## src/rtl/gpio_alloc_pkg.sv

```systemverilog
// GPIO pin allocator shared types and sizing.
// Provides the core/pin counts, the select width, the request opcodes,
// and a wrapping core-id increment used by the round-robin pointer.
package gpio_alloc_pkg;

    localparam int unsigned NUM_CORES = 4;
    localparam int unsigned NUM_PINS  = 32;
    localparam int unsigned SEL_W     = $clog2(NUM_CORES);

    localparam logic OP_CLAIM   = 1'b1;
    localparam logic OP_RELEASE = 1'b0;

    typedef logic [NUM_PINS-1:0] pin_vec_t;
    typedef logic [SEL_W-1:0]    core_id_t;

    // Core id plus one, wrapping at NUM_CORES
    function automatic core_id_t next_id(input core_id_t id);
        return (id == core_id_t'(NUM_CORES - 1)) ? '0 : id + 1'b1;
    endfunction

endpackage

```

## src/rtl/gpio_pin_allocator_if.sv

```systemverilog
// Request/response and ownership-table bus of the GPIO pin allocator.
// master: requesting cores (drive req_*, core_flush; observe grants,
//         responses and the owner table).
// slave : the allocator.
interface gpio_pin_allocator_if;
    import gpio_alloc_pkg::*;

    logic [NUM_CORES-1:0] req_valid;
    logic [NUM_CORES-1:0] req_op;
    pin_vec_t             req_mask [NUM_CORES];
    logic [NUM_CORES-1:0] core_flush;
    logic [NUM_CORES-1:0] req_ready;
    logic [NUM_CORES-1:0] resp_valid;
    logic                 resp_ok;
    pin_vec_t             resp_pins;
    core_id_t             core_select [NUM_PINS];
    pin_vec_t             pin_owned;

    modport master (
        output req_valid, req_op, req_mask, core_flush,
        input  req_ready, resp_valid, resp_ok, resp_pins, core_select, pin_owned
    );

    modport slave (
        input  req_valid, req_op, req_mask, core_flush,
        output req_ready, resp_valid, resp_ok, resp_pins, core_select, pin_owned
    );

endinterface

```

## src/rtl/rr_arbiter.sv

```systemverilog
// Combinational round-robin arbiter: grants the first eligible requester
// at or after i_ptr, wrapping. The pointer register lives in the parent.
// Ports: i_eligible (request vector), i_ptr (search start),
//        o_grant (one-hot), o_grant_id (winner index), o_any (a grant exists).
module rr_arbiter #(
    parameter  int unsigned N  = 4,
    localparam int unsigned IW = (N > 1) ? $clog2(N) : 1
) (
    input  logic [N-1:0]  i_eligible,
    input  logic [IW-1:0] i_ptr,
    output logic [N-1:0]  o_grant,
    output logic [IW-1:0] o_grant_id,
    output logic          o_any
);

    logic [IW-1:0] w_idx;

    // Scan N positions starting at the pointer; first hit wins
    always_comb begin
        o_grant    = '0;
        o_grant_id = '0;
        o_any      = 1'b0;
        w_idx      = '0;
        for (int unsigned off = 0; off < N; off++) begin
            w_idx = IW'((32'(i_ptr) + off) % N);
            if (!o_any && i_eligible[w_idx]) begin
                o_any          = 1'b1;
                o_grant[w_idx] = 1'b1;
                o_grant_id     = w_idx;
            end
        end
    end

endmodule

```

## src/rtl/gpio_pin_allocator.sv

```systemverilog
// GPIO pin ownership manager. Serves one claim/release per cycle through a
// round-robin arbiter and keeps a per-pin owner table; flushes drop every
// pin held by the flushing core.
// Ports: i_clk (rising edge), i_rst (synchronous, active-high),
//        bus (gpio_pin_allocator_if.slave: requests, one-hot grant,
//        registered response, core_select / pin_owned table outputs).
// Build option: GPIO_ALLOC_PARTIAL_EN -- a conflicting claim is granted the
// non-conflicting subset of its mask instead of being denied outright.
module gpio_pin_allocator
    import gpio_alloc_pkg::*;
(
    input  logic                  i_clk,
    input  logic                  i_rst,
    gpio_pin_allocator_if.slave   bus
);

    pin_vec_t             r_owned;
    core_id_t             r_owner [NUM_PINS];
    core_id_t             r_rr_ptr;
    logic [NUM_CORES-1:0] r_resp_valid;
    logic                 r_resp_ok;
    pin_vec_t             r_resp_pins;

    logic [NUM_CORES-1:0] w_eligible;
    logic [NUM_CORES-1:0] w_grant;
    core_id_t             w_grant_id;
    logic                 w_any;
    pin_vec_t             w_mask;
    logic                 w_op;
    pin_vec_t             w_own_k;
    pin_vec_t             w_flush_clr;
    pin_vec_t             w_conflict;
    pin_vec_t             w_set;
    pin_vec_t             w_clr;
    logic                 w_resp_ok;
    pin_vec_t             w_resp_pins;
    pin_vec_t             w_owned_nxt;

    // Flushing cores are never granted; nothing is granted in reset
    assign w_eligible = i_rst ? '0 : (bus.req_valid & ~bus.core_flush);

    rr_arbiter #(.N(NUM_CORES)) u_arb (
        .i_eligible (w_eligible),
        .i_ptr      (r_rr_ptr),
        .o_grant    (w_grant),
        .o_grant_id (w_grant_id),
        .o_any      (w_any)
    );

    assign bus.req_ready = w_grant;
    assign w_mask        = bus.req_mask[w_grant_id];
    assign w_op          = bus.req_op[w_grant_id];

    // Per-pin views of pre-edge ownership: held by winner, held by a flusher
    always_comb begin
        w_own_k     = '0;
        w_flush_clr = '0;
        for (int unsigned i = 0; i < NUM_PINS; i++) begin
            w_own_k[i]     = r_owned[i] && (r_owner[i] == w_grant_id);
            w_flush_clr[i] = r_owned[i] && bus.core_flush[r_owner[i]];
        end
    end

    assign w_conflict = w_mask & r_owned & ~w_own_k;

    // Request outcome: pins to set / clear and the response payload
    always_comb begin
        w_set       = '0;
        w_clr       = '0;
        w_resp_ok   = 1'b1;
        w_resp_pins = '0;
        case (w_op)
            OP_CLAIM: begin
`ifdef GPIO_ALLOC_PARTIAL_EN
                w_set       = w_mask & ~w_conflict;
                w_resp_ok   = (w_conflict == '0);
                w_resp_pins = w_set;
`else
                if (w_conflict == '0) begin
                    w_set       = w_mask;
                    w_resp_pins = w_mask;
                end else begin
                    w_resp_ok = 1'b0;
                end
`endif
            end
            OP_RELEASE: begin
                w_clr       = w_mask & w_own_k;
                w_resp_pins = w_clr;
            end
            default: ;
        endcase
    end

    // Grant update first, then flush clears on top of it
    assign w_owned_nxt = (w_any ? ((r_owned | w_set) & ~w_clr) : r_owned) & ~w_flush_clr;

    // Owner table, round-robin pointer and response registers
    always_ff @(posedge i_clk) begin
        if (i_rst) begin
            r_owned      <= '0;
            r_rr_ptr     <= '0;
            r_resp_valid <= '0;
            r_resp_ok    <= 1'b0;
            r_resp_pins  <= '0;
            for (int unsigned i = 0; i < NUM_PINS; i++) begin
                r_owner[i] <= '0;
            end
        end else begin
            r_owned <= w_owned_nxt;
            for (int unsigned i = 0; i < NUM_PINS; i++) begin
                if (w_any && w_set[i]) begin
                    r_owner[i] <= w_grant_id;
                end
            end
            if (w_any) begin
                r_rr_ptr <= next_id(w_grant_id);
            end
            r_resp_valid <= w_grant;
            r_resp_ok    <= w_any & w_resp_ok;
            r_resp_pins  <= w_any ? w_resp_pins : '0;
        end
    end

    // Table outputs; unowned pins report core 0
    always_comb begin
        for (int unsigned i = 0; i < NUM_PINS; i++) begin
            bus.core_select[i] = r_owned[i] ? r_owner[i] : '0;
        end
    end

    assign bus.pin_owned  = r_owned;
    assign bus.resp_valid = r_resp_valid;
    assign bus.resp_ok    = r_resp_ok;
    assign bus.resp_pins  = r_resp_pins;

endmodule

```

## src/flat_wrapper.sv

```systemverilog
// flat-port wrapper written by rule: the top's interface ports become plain ports
module gpio_pin_allocator_flat import gpio_alloc_pkg::*;
  (i_clk, i_rst, bus_req_valid, bus_req_op, bus_req_mask, bus_core_flush, bus_req_ready, bus_resp_valid, bus_resp_ok, bus_resp_pins, bus_core_select, bus_pin_owned);
  gpio_pin_allocator_if bus_i ();
  input  logic i_clk;
  input  logic i_rst;
  input wire logic [$bits(bus_i.req_valid)-1:0] bus_req_valid;
  input wire logic [$bits(bus_i.req_op)-1:0] bus_req_op;
  input wire logic [$bits(bus_i.req_mask)-1:0] bus_req_mask;
  input wire logic [$bits(bus_i.core_flush)-1:0] bus_core_flush;
  output wire logic [$bits(bus_i.req_ready)-1:0] bus_req_ready;
  output wire logic [$bits(bus_i.resp_valid)-1:0] bus_resp_valid;
  output wire logic [$bits(bus_i.resp_ok)-1:0] bus_resp_ok;
  output wire logic [$bits(bus_i.resp_pins)-1:0] bus_resp_pins;
  output wire logic [$bits(bus_i.core_select)-1:0] bus_core_select;
  output wire logic [$bits(bus_i.pin_owned)-1:0] bus_pin_owned;
  assign bus_i.req_valid = bus_req_valid;
  assign bus_i.req_op = bus_req_op;
  assign bus_i.req_mask = {>>{bus_req_mask}};
  assign bus_i.core_flush = bus_core_flush;
  assign bus_req_ready = bus_i.req_ready;
  assign bus_resp_valid = bus_i.resp_valid;
  assign bus_resp_ok = bus_i.resp_ok;
  assign bus_resp_pins = bus_i.resp_pins;
  assign bus_core_select = {>>{bus_i.core_select}};
  assign bus_pin_owned = bus_i.pin_owned;
  gpio_pin_allocator u_core (.i_clk(i_clk), .i_rst(i_rst), .bus(bus_i));
endmodule
```

## config.mk

```make
export PLATFORM = asap7
export DESIGN_NAME = gpio_pin_allocator_flat
export DESIGN_NICKNAME = d
export VERILOG_FILES = /design/src/rtl/gpio_alloc_pkg.sv /design/src/rtl/gpio_pin_allocator_if.sv /design/src/rtl/rr_arbiter.sv /design/src/rtl/gpio_pin_allocator.sv /design/src/flat_wrapper.sv
export SDC_FILE = /design/constraint.sdc
export NUM_CORES = 1
export LEC_CHECK = 0
export BUFFER_PORTS_ARGS = -buffer_cell BUFx2_ASAP7_75t_R
export CAP_MARGIN = 30
export CELL_PAD_IN_SITES_DETAIL_PLACEMENT = 1
export CELL_PAD_IN_SITES_GLOBAL_PLACEMENT = 1
export CORE_MARGIN = 3
export CORE_UTILIZATION = 44
export CORNER = TC
export DETAILED_ROUTE_END_ITERATION = 8
export PLACE_DENSITY = 0.93
export SYNTH_ARGS = -nofsm -noshare
export SYNTH_HDL_FRONTEND = slang
export SYNTH_SLANG_ARGS = --single-unit
```

## constraint.sdc

```tcl
# times in ps, capacitances in fF
create_clock -name i_clk -period 773 [get_ports i_clk]
set_clock_uncertainty 15 [all_clocks]
set_input_delay 38.65 -clock i_clk [delete_from_list [all_inputs] [get_ports i_clk]]
set_output_delay 38.65 -clock i_clk [all_outputs]
set_load 1 [all_outputs]
```

==> results of run 1 <==
[metrics by stage]
stage,util,cells,area [sq um],hold WS [ps]
2_1_floorplan,-,1572,182.1,46.45
6_report,0.4993,1898,202.6,9.011
3_5_place_dp,0.4852,1865,196.8,49.44
5_1_grt,0.4993,1898,202.6,8.440
4_1_cts,0.4993,1898,202.6,5.879
3_3_place_gp,0.4852,1865,196.8,48.88
[layout by cell type (no fill, tap or decap), types with 4 or more instances in the layout]
cell and instances:
BUFx2 280, AO21x1 144, NOR2x1 141, DFFHQNx1 135, INVx1 124, OA211x2 117
AND4x1 87, OA21x2 79, AND2x2 78, OR3x1 61, AND3x1 61, NAND2x1 59
NAND3x1 54, OR2x2 50, OAI21x1 35, XNOR2x2 35, OA31x2 33, AOI21x1 22
BUFx3 21, BUFx10 19, AOI211x1 17, OA33x2 13, OR4x1 11, OA22x2 11
AO32x1 11, BUFx6f 10, AND5x1 8, OR5x1 4, INVx5 4
[Yosys cell counts, drive strengths merged]
cell    instances  area share
AND2           78       0.037
AND3           62       0.030
AND4           87       0.049
AND5           10      0.0083
AO21          145       0.070
AO211           3      0.0038
AO22            1     0.00072
AO221           2      0.0016
AO31            2      0.0026
AO32           11      0.0070
AOI21          22       0.014
AOI211         17       0.016
AOI22           1     0.00080
BUF           164       0.073
DFFHQN        135        0.22
INV           126       0.030
NAND2          59       0.028
NAND3          54       0.048
NOR2          141       0.068
NOR3            2      0.0018
OA21           79       0.044
OA211         117       0.075
OA22           11      0.0088
OA31           33       0.040
OA33           13       0.010
OAI21          35       0.022
OR2            50       0.024
OR3            62       0.030
OR4            11      0.0062
OR5             4      0.0026
XNOR2          35       0.031
[worst min path at each step]
stage / startpoint / to / slack, ps / cells past startpoint
6_report: i_rst / u_core.r_owner[6][5] / 9 / 3
5_1_grt: i_rst / u_core.r_owner[5][1] / 8 / 3
4_1_cts: i_rst / u_core.r_owner[5][1] / 6 / 3
3_5_place_dp: u_core.bus.pin_owned[2] / u_core.bus.pin_owned[2] / 49 / 1
3_3_place_gp: u_core.bus.pin_owned[2] / u_core.bus.pin_owned[2] / 49 / 1
2_1_floorplan: u_core.bus.pin_owned[2] / u_core.bus.pin_owned[2] / 46 / 1
[power by group]
part           internal [mW]  switching (mW)
logic                  0.182           0.257
registers              0.254          0.0401
clock network          0.137          0.0929
[worst max-delay path, delay by kind of cell, from the launching register on]
family / cells / cell delay [ps]
compound gates: 3 / 131
simple gates: 7 / 285
buf+inv: 4 / 170
flops: 1 / 82
[routing by layer]
metal | wire length, microns | share of wire | vias to the layer above
M6 | 4 | 0.00059 | 2
M2 | 2027 | 0.30 | 8900
M4 | 1228 | 0.18 | 253
M7 | 0 | 0 | -
M3 | 3131 | 0.46 | 1562
M1 | - | - | 5928
M5 | 382 | 0.056 | 8
[registers in the layout (all words and copies together) (netlist names)]
register	count
u_core.r_owner	64
u_core.bus.resp_valid	4
u_core.r_rr_ptr	2
u_core.bus.resp_pins	32
u_core.bus.pin_owned	32
u_core.bus.resp_ok	1
[area by class of cell]
class                           instances  area, sq um  area share
Clock buffer                           24        4.957     0.02447
Timing Repair Buffer                  311        23.84      0.1177
Sequential cell                       135        39.37      0.1943
Inverter                              126        5.540     0.02735
Multi-Input combinational cell       1147        123.9      0.6117
Tap cell                              148        4.316     0.02131
Clock inverter                          7       0.6269    0.003095
[what timing repair did]
action | in CTS | in global routing
endpoints found under the hold margin | 1 | 0
gates resized for setup | 0 | 0
hold buffers | 2 | 0
[kinds of logic (layout without fill, tap and decap cells)]
group / after synthesis / after routing
xor gates and xnor gates: 35 / 35
buffers and inverters: 290 / 468
and+or+nand+nor: 620 / 620
DFF: 135 / 135
AOI/OAI and AO/OA: 492 / 492
==> results.txt, run 1 <==
Fmax = 1.303 GHz
Total gr overflow = 0
CTS Buffer Depth = 2
Root Buffer = BUFx4
Die Area = 694.0 sq um
Max-Cap Viols = 0
Max rail drop VDD = 2.994 mV
Pleak = 184.7 nW
Status = completed
CP max stage delay = 82 ps
CTS clk-pin slew, worst paths = 16 ps
Share of layout cells above drive strength 1 = 0.4400
Wirelength per Cell = 3.570 microns
Worst-margin pin slew = 232.0 ps
GRT Max-Usage Layer = M3
Post-synthesis compound-gate area fraction = 0.3172
Syn-to-layout area delta = 11.24%
Worst r2r dst = u_core.r_owner[3][2]
Setup violators final = 0
Overall routing resource usage = 0.1108
Vias per cell = 8.774
First-pass DRT Iterations = 4
YS warnings = 1
Tcrit/Tclk final = 0.9930
Fillers = 2865
Unrepaired setup endpoints after global routing = no
GR Layer Usage M4 = 0.06822
DP Wirelength = 5059 microns
M3 Usage GRT = 0.2193
Final Hold Fails = 0
CP Capture Type = flop
Final WL = 6775 microns
Clock Latency Late Sink = 88 ps
Largest net degree at the start of global routing = 80
Vias in the first global route = 15230
Mapped cell area = 182.1 sq um
Post-CTS Setup Inserts = 0
CTS Buf Count = 17
Worst reg2reg path depth = 14
CTS tree = built
Post-layout min period = 767.6 ps
Power, Total = 0.9637 mW
Startpoint Class = flop
Pins Over Slew Limit = 0
Grt M2 use = 0.2141
Routability Congestion = 0.6065
Post-synthesis xor/xnor area fraction = 0.03083
Chain of cells forming the critical path = INVx2 -> OR4x1 -> OA211x2 -> OR2x2 -> BUFx10 -> NAND2x1 -> BUFx3 -> AOI211x1 -> OR3x1 -> AND4x1 -> AND5x2 -> BUFx3 -> NAND3x1 -> AO21x1
CP Capture Point = u_core.r_owner[3][2]
CP startpoint = u_core.r_rr_ptr[0]
Most frequent CP cell = BUFx3
Worst Path Max Fanout = 50
#FFs+latches synth = 135
Adder-Cell Fraction of Synth Area = 0
Seq/Total Area, Yosys = 0.2162
First-pass GRT wire length = 9619 microns
WP data arrival = 825 ps
Largest family of logic cells by synthesized area = simple AND/OR/NAND/NOR gates
Worst Hold Class = input port to flop
I/O Pins = 279
Initial core utilization = 0.4489
Post-synthesis simple-gate area fraction = 0.3325
Cell Pwr Density = 4757 nW/um^2
Unique masters post-synth = 39
Synth Net Count = 1714
Max_slew headroom = 0.2750
Iter 0 DRT Violations = 434
Site Rows = 74
Residual DRC count = 0
Pre-CTS WS = 32.81 ps
CP max-delay cell = DFFHQNx1
Final TNS setup = 0 ps
Avg Synthesized Cell Area = 0.1158 sq um
WS Path Type = flop to flop
DRT antenna net count = 0
H-Tree Level Count = 4
Vert. Die Dim = 26.34 microns
Nets@finish = 1880
PortBufs = 278
Clk sinks = 135
Worst EP required = 830 ps
Worst R2R Start = u_core.r_rr_ptr[0]
Final WS setup = 5.432 ps
Detailed-route via count = 16650
Core Footprint = 405.7 sq um
Chip Width = 26.34 microns
Diode count = 0
Mapped Cells = 1572
R2r setup slk = 5 ps
Note: power is estimated with default switching activity, not from simulation.
==> run 2: changes to the inputs <==
--- a/config.mk
+++ b/config.mk
@@ -7,13 +7,13 @@
 export LEC_CHECK = 0
 export BUFFER_PORTS_ARGS = -buffer_cell BUFx2_ASAP7_75t_R
 export CAP_MARGIN = 30
-export CELL_PAD_IN_SITES_DETAIL_PLACEMENT = 1
-export CELL_PAD_IN_SITES_GLOBAL_PLACEMENT = 1
+export CELL_PAD_IN_SITES_DETAIL_PLACEMENT = 0
+export CELL_PAD_IN_SITES_GLOBAL_PLACEMENT = 2
 export CORE_MARGIN = 3
-export CORE_UTILIZATION = 44
+export CORE_UTILIZATION = 36
 export CORNER = TC
 export DETAILED_ROUTE_END_ITERATION = 8
-export PLACE_DENSITY = 0.93
+export PLACE_DENSITY = 0.94
 export SYNTH_ARGS = -nofsm -noshare
 export SYNTH_HDL_FRONTEND = slang
 export SYNTH_SLANG_ARGS = --single-unit
==> run 2 against run 1 <==
- count of clock-buffer cells in the layout rose by 2
- register-to-register slack improved by 38 ps
- die area rose by 17%
- combinational power barely moved
- global-route usage fell by 1.6 points
- clock power rose by 18%
- critical endpoint is now u_core.r_owner[4][2]
- core utilization fell by 8.7 points
- sequential share of layout area fell by 0.25 points
- total power rose by 4.4%
- via count fell by 0.56%
- worst hold slack improved by 8.4 ps
- first-iteration DRC count rose by 7.1%
==> results.txt, run 2 (synthesis gave the netlist of run 1 again) <==
Largest Register = u_core.r_owner
Vias in the first global route = 14200 (-6.7%)
Residual DRC count = 0 (unchanged)
Overall routing resource usage = 0.09448 (-0.01637)
Unrepaired setup endpoints after global routing = no
Commonest cells after routing, fill and taps aside = BUFx2 (282), AO21x1 (144), NOR2x1 (141), DFFHQNx1 (135), INVx1 (124)
Initial core utilization = 0.3661 (-0.08274)
Chip Width = 28.49 microns (+8.2%)
Post-CTS Setup Inserts = 0 (unchanged)
Worst Path Max Fanout = 44 (-12%)
Final TNS setup = 0 ps (unchanged)
CTS Buffer Depth = 2 (unchanged)
Final WL = 6670 microns (-1.5%)
Largest register FFs = 64 (unchanged)
Post-layout min period = 729.9 ps (-37.70 ps)
Nets@finish = 1888 (+0.43%)
Worst EP required = 824 ps (-6 ps)
Fin area = 205.2 sq um (+1.3%)
Routability Congestion = 0.5964 (-1.7%)
Wirelength per Cell = 3.469 microns (-2.8%)
Most common cell after layout, fill and taps aside = BUFx2
Detailed-route via count = 16560 (-0.56%)
Site Rows = 82 (+11%)
Tcrit/Tclk final = 0.9442 (-0.04877)
Worst-margin pin slew = 255.6 ps (+23.65 ps)
Status = completed
CTS tree = built
Setup violators final = 0 (unchanged)
Placed inst area = 198.2 sq um (+0.68%)
Clock Latency Late Sink = 83 ps (-5 ps)
I/O Pins = 279 (unchanged)
DRT antenna net count = 0 (unchanged)
WP data arrival = 781 ps (-44 ps)
Post-cts resize count = 0 (unchanged)
Total gr overflow = 0 (unchanged)
PortBufs = 278 (unchanged)
Fmax = 1.370 GHz (+5.2%)
Max-Cap Viols = 0 (unchanged)
Largest net degree at the start of global routing = 55 (-31%)
Startpoint Class = flop
Max rail drop VDD = 1.882 mV (-37%)
Diode count = 0 (unchanged)
CP Capture Type = flop
Max_slew headroom = 0.2011 (-0.07390)
H-Tree Level Count = 4 (unchanged)
CTS clk-pin slew, worst paths = 12 ps (-4 ps)
WS Path Type = flop to flop
Final Hold Fails = 0 (unchanged)
CTS Buf Count = 17 (unchanged)
First-pass GRT wire length = 9243 microns (-3.9%)
Die Area = 811.7 sq um (+17%)
Post-cts hold buffer count = 2 (unchanged)
Iter 0 DRT Violations = 465 (+7.1%)
Clk sinks = 135 (unchanged)
DP Wirelength = 5157 microns (+1.9%)
Worst Hold Class = input port to flop
Core Footprint = 497.4 sq um (+23%)
Share of layout cells above drive strength 1 = 0.4429 (+0.002865)
Vias per cell = 8.611 (-1.9%)
First-pass DRT Iterations = 4 (unchanged)
Pins Over Slew Limit = 0 (unchanged)
Syn-to-layout area delta = 12.67%
Root Buffer = BUFx8
Pleak = 188.4 nW (+2.0%)
Cell Pwr Density = 4902 nW/um^2 (+3.0%)
Vert. Die Dim = 28.49 microns (+8.2%)
==> run 2: cell types whose count changed in the layout (fill, tap and decap cells not counted), moves of 3 or more <==
cell     change
BUFx10      -16
BUFx16f     +16
INVx3        +3
BUFx6f       +3
BUFx3        +5
INVx5        -4
==> run 2: stage by stage <==
| step | total power, mW | hold slack (ps) | setup WS [ps] | utilization | instances |
|---|---|---|---|---|---|
| floorplan | 0.6721 | 46.45 | 211.2 | - | 1572 |
| global placement | 0.7323 | 48.28 | 68.82 | 0.3985 | 1889 |
| detailed placement | 0.7349 | 49.17 | 61.06 | 0.3985 | 1889 |
| CTS | 1.003 | 12.10 | 66.49 | 0.4125 | 1923 |
| global route | 1.031 | 17.87 | 34.96 | 0.4125 | 1923 |
| finish | 1.006 | 17.40 | 43.13 | 0.4125 | 1923 |
==> run 2: power breakdown <==
part / leakage (nW) / total [mW] / switching [mW] / internal (mW)
clock: 10.2 / 0.272 / 0.0997 / 0.172
combinational: 148 / 0.438 / 0.253 / 0.185
sequential: 29.8 / 0.295 / 0.0396 / 0.256
==> run 2: final timing paths <==
kind / from / end / slack [ps] / cells after the start
worst max-delay path: u_core.r_rr_ptr[0] / u_core.r_owner[4][2] / 43 / 14
worst min-delay path: bus_req_mask[102] / u_core.bus.resp_pins[6] / 17 / 5
worst max register to register: u_core.r_rr_ptr[0] / u_core.r_owner[4][2] / 43 / 14
worst min register to register: u_core.bus.pin_owned[2] / u_core.bus.pin_owned[2] / 49 / 1
==> run 2: final cells by class <==
cell class | instances | area [sq um]
fill | 2499 | 292.2
multi-input combinational | 1147 | 123.9
sequential | 135 | 39.37
timing repair buffer | 319 | 24.71
clock buffer | 26 | 6.401
inverter | 126 | 5.540
tap | 164 | 4.782
clock inverter | 6 | 0.4374
==> run 2: critical path, stage by stage (launching register included) <==
cell and delay [ps]:
DFFHQNx1 79, INVx2 24, OR4x1 49, OA211x2 51, OR2x2 57, BUFx6f 50, NAND2x1 26, BUFx6f 32
AOI211x1 46, OA33x2 52, AND5x1 29, AND5x2 54, BUFx6f 50, NAND3x1 35, AO21x1 26
==> run 2: routing by layer <==
metal,track usage,wire (microns)
M2,0.2011,2314
M3,0.1817,2987
M4,0.04417,976
M5,0.03433,393
M6,0,0
M7,0,0
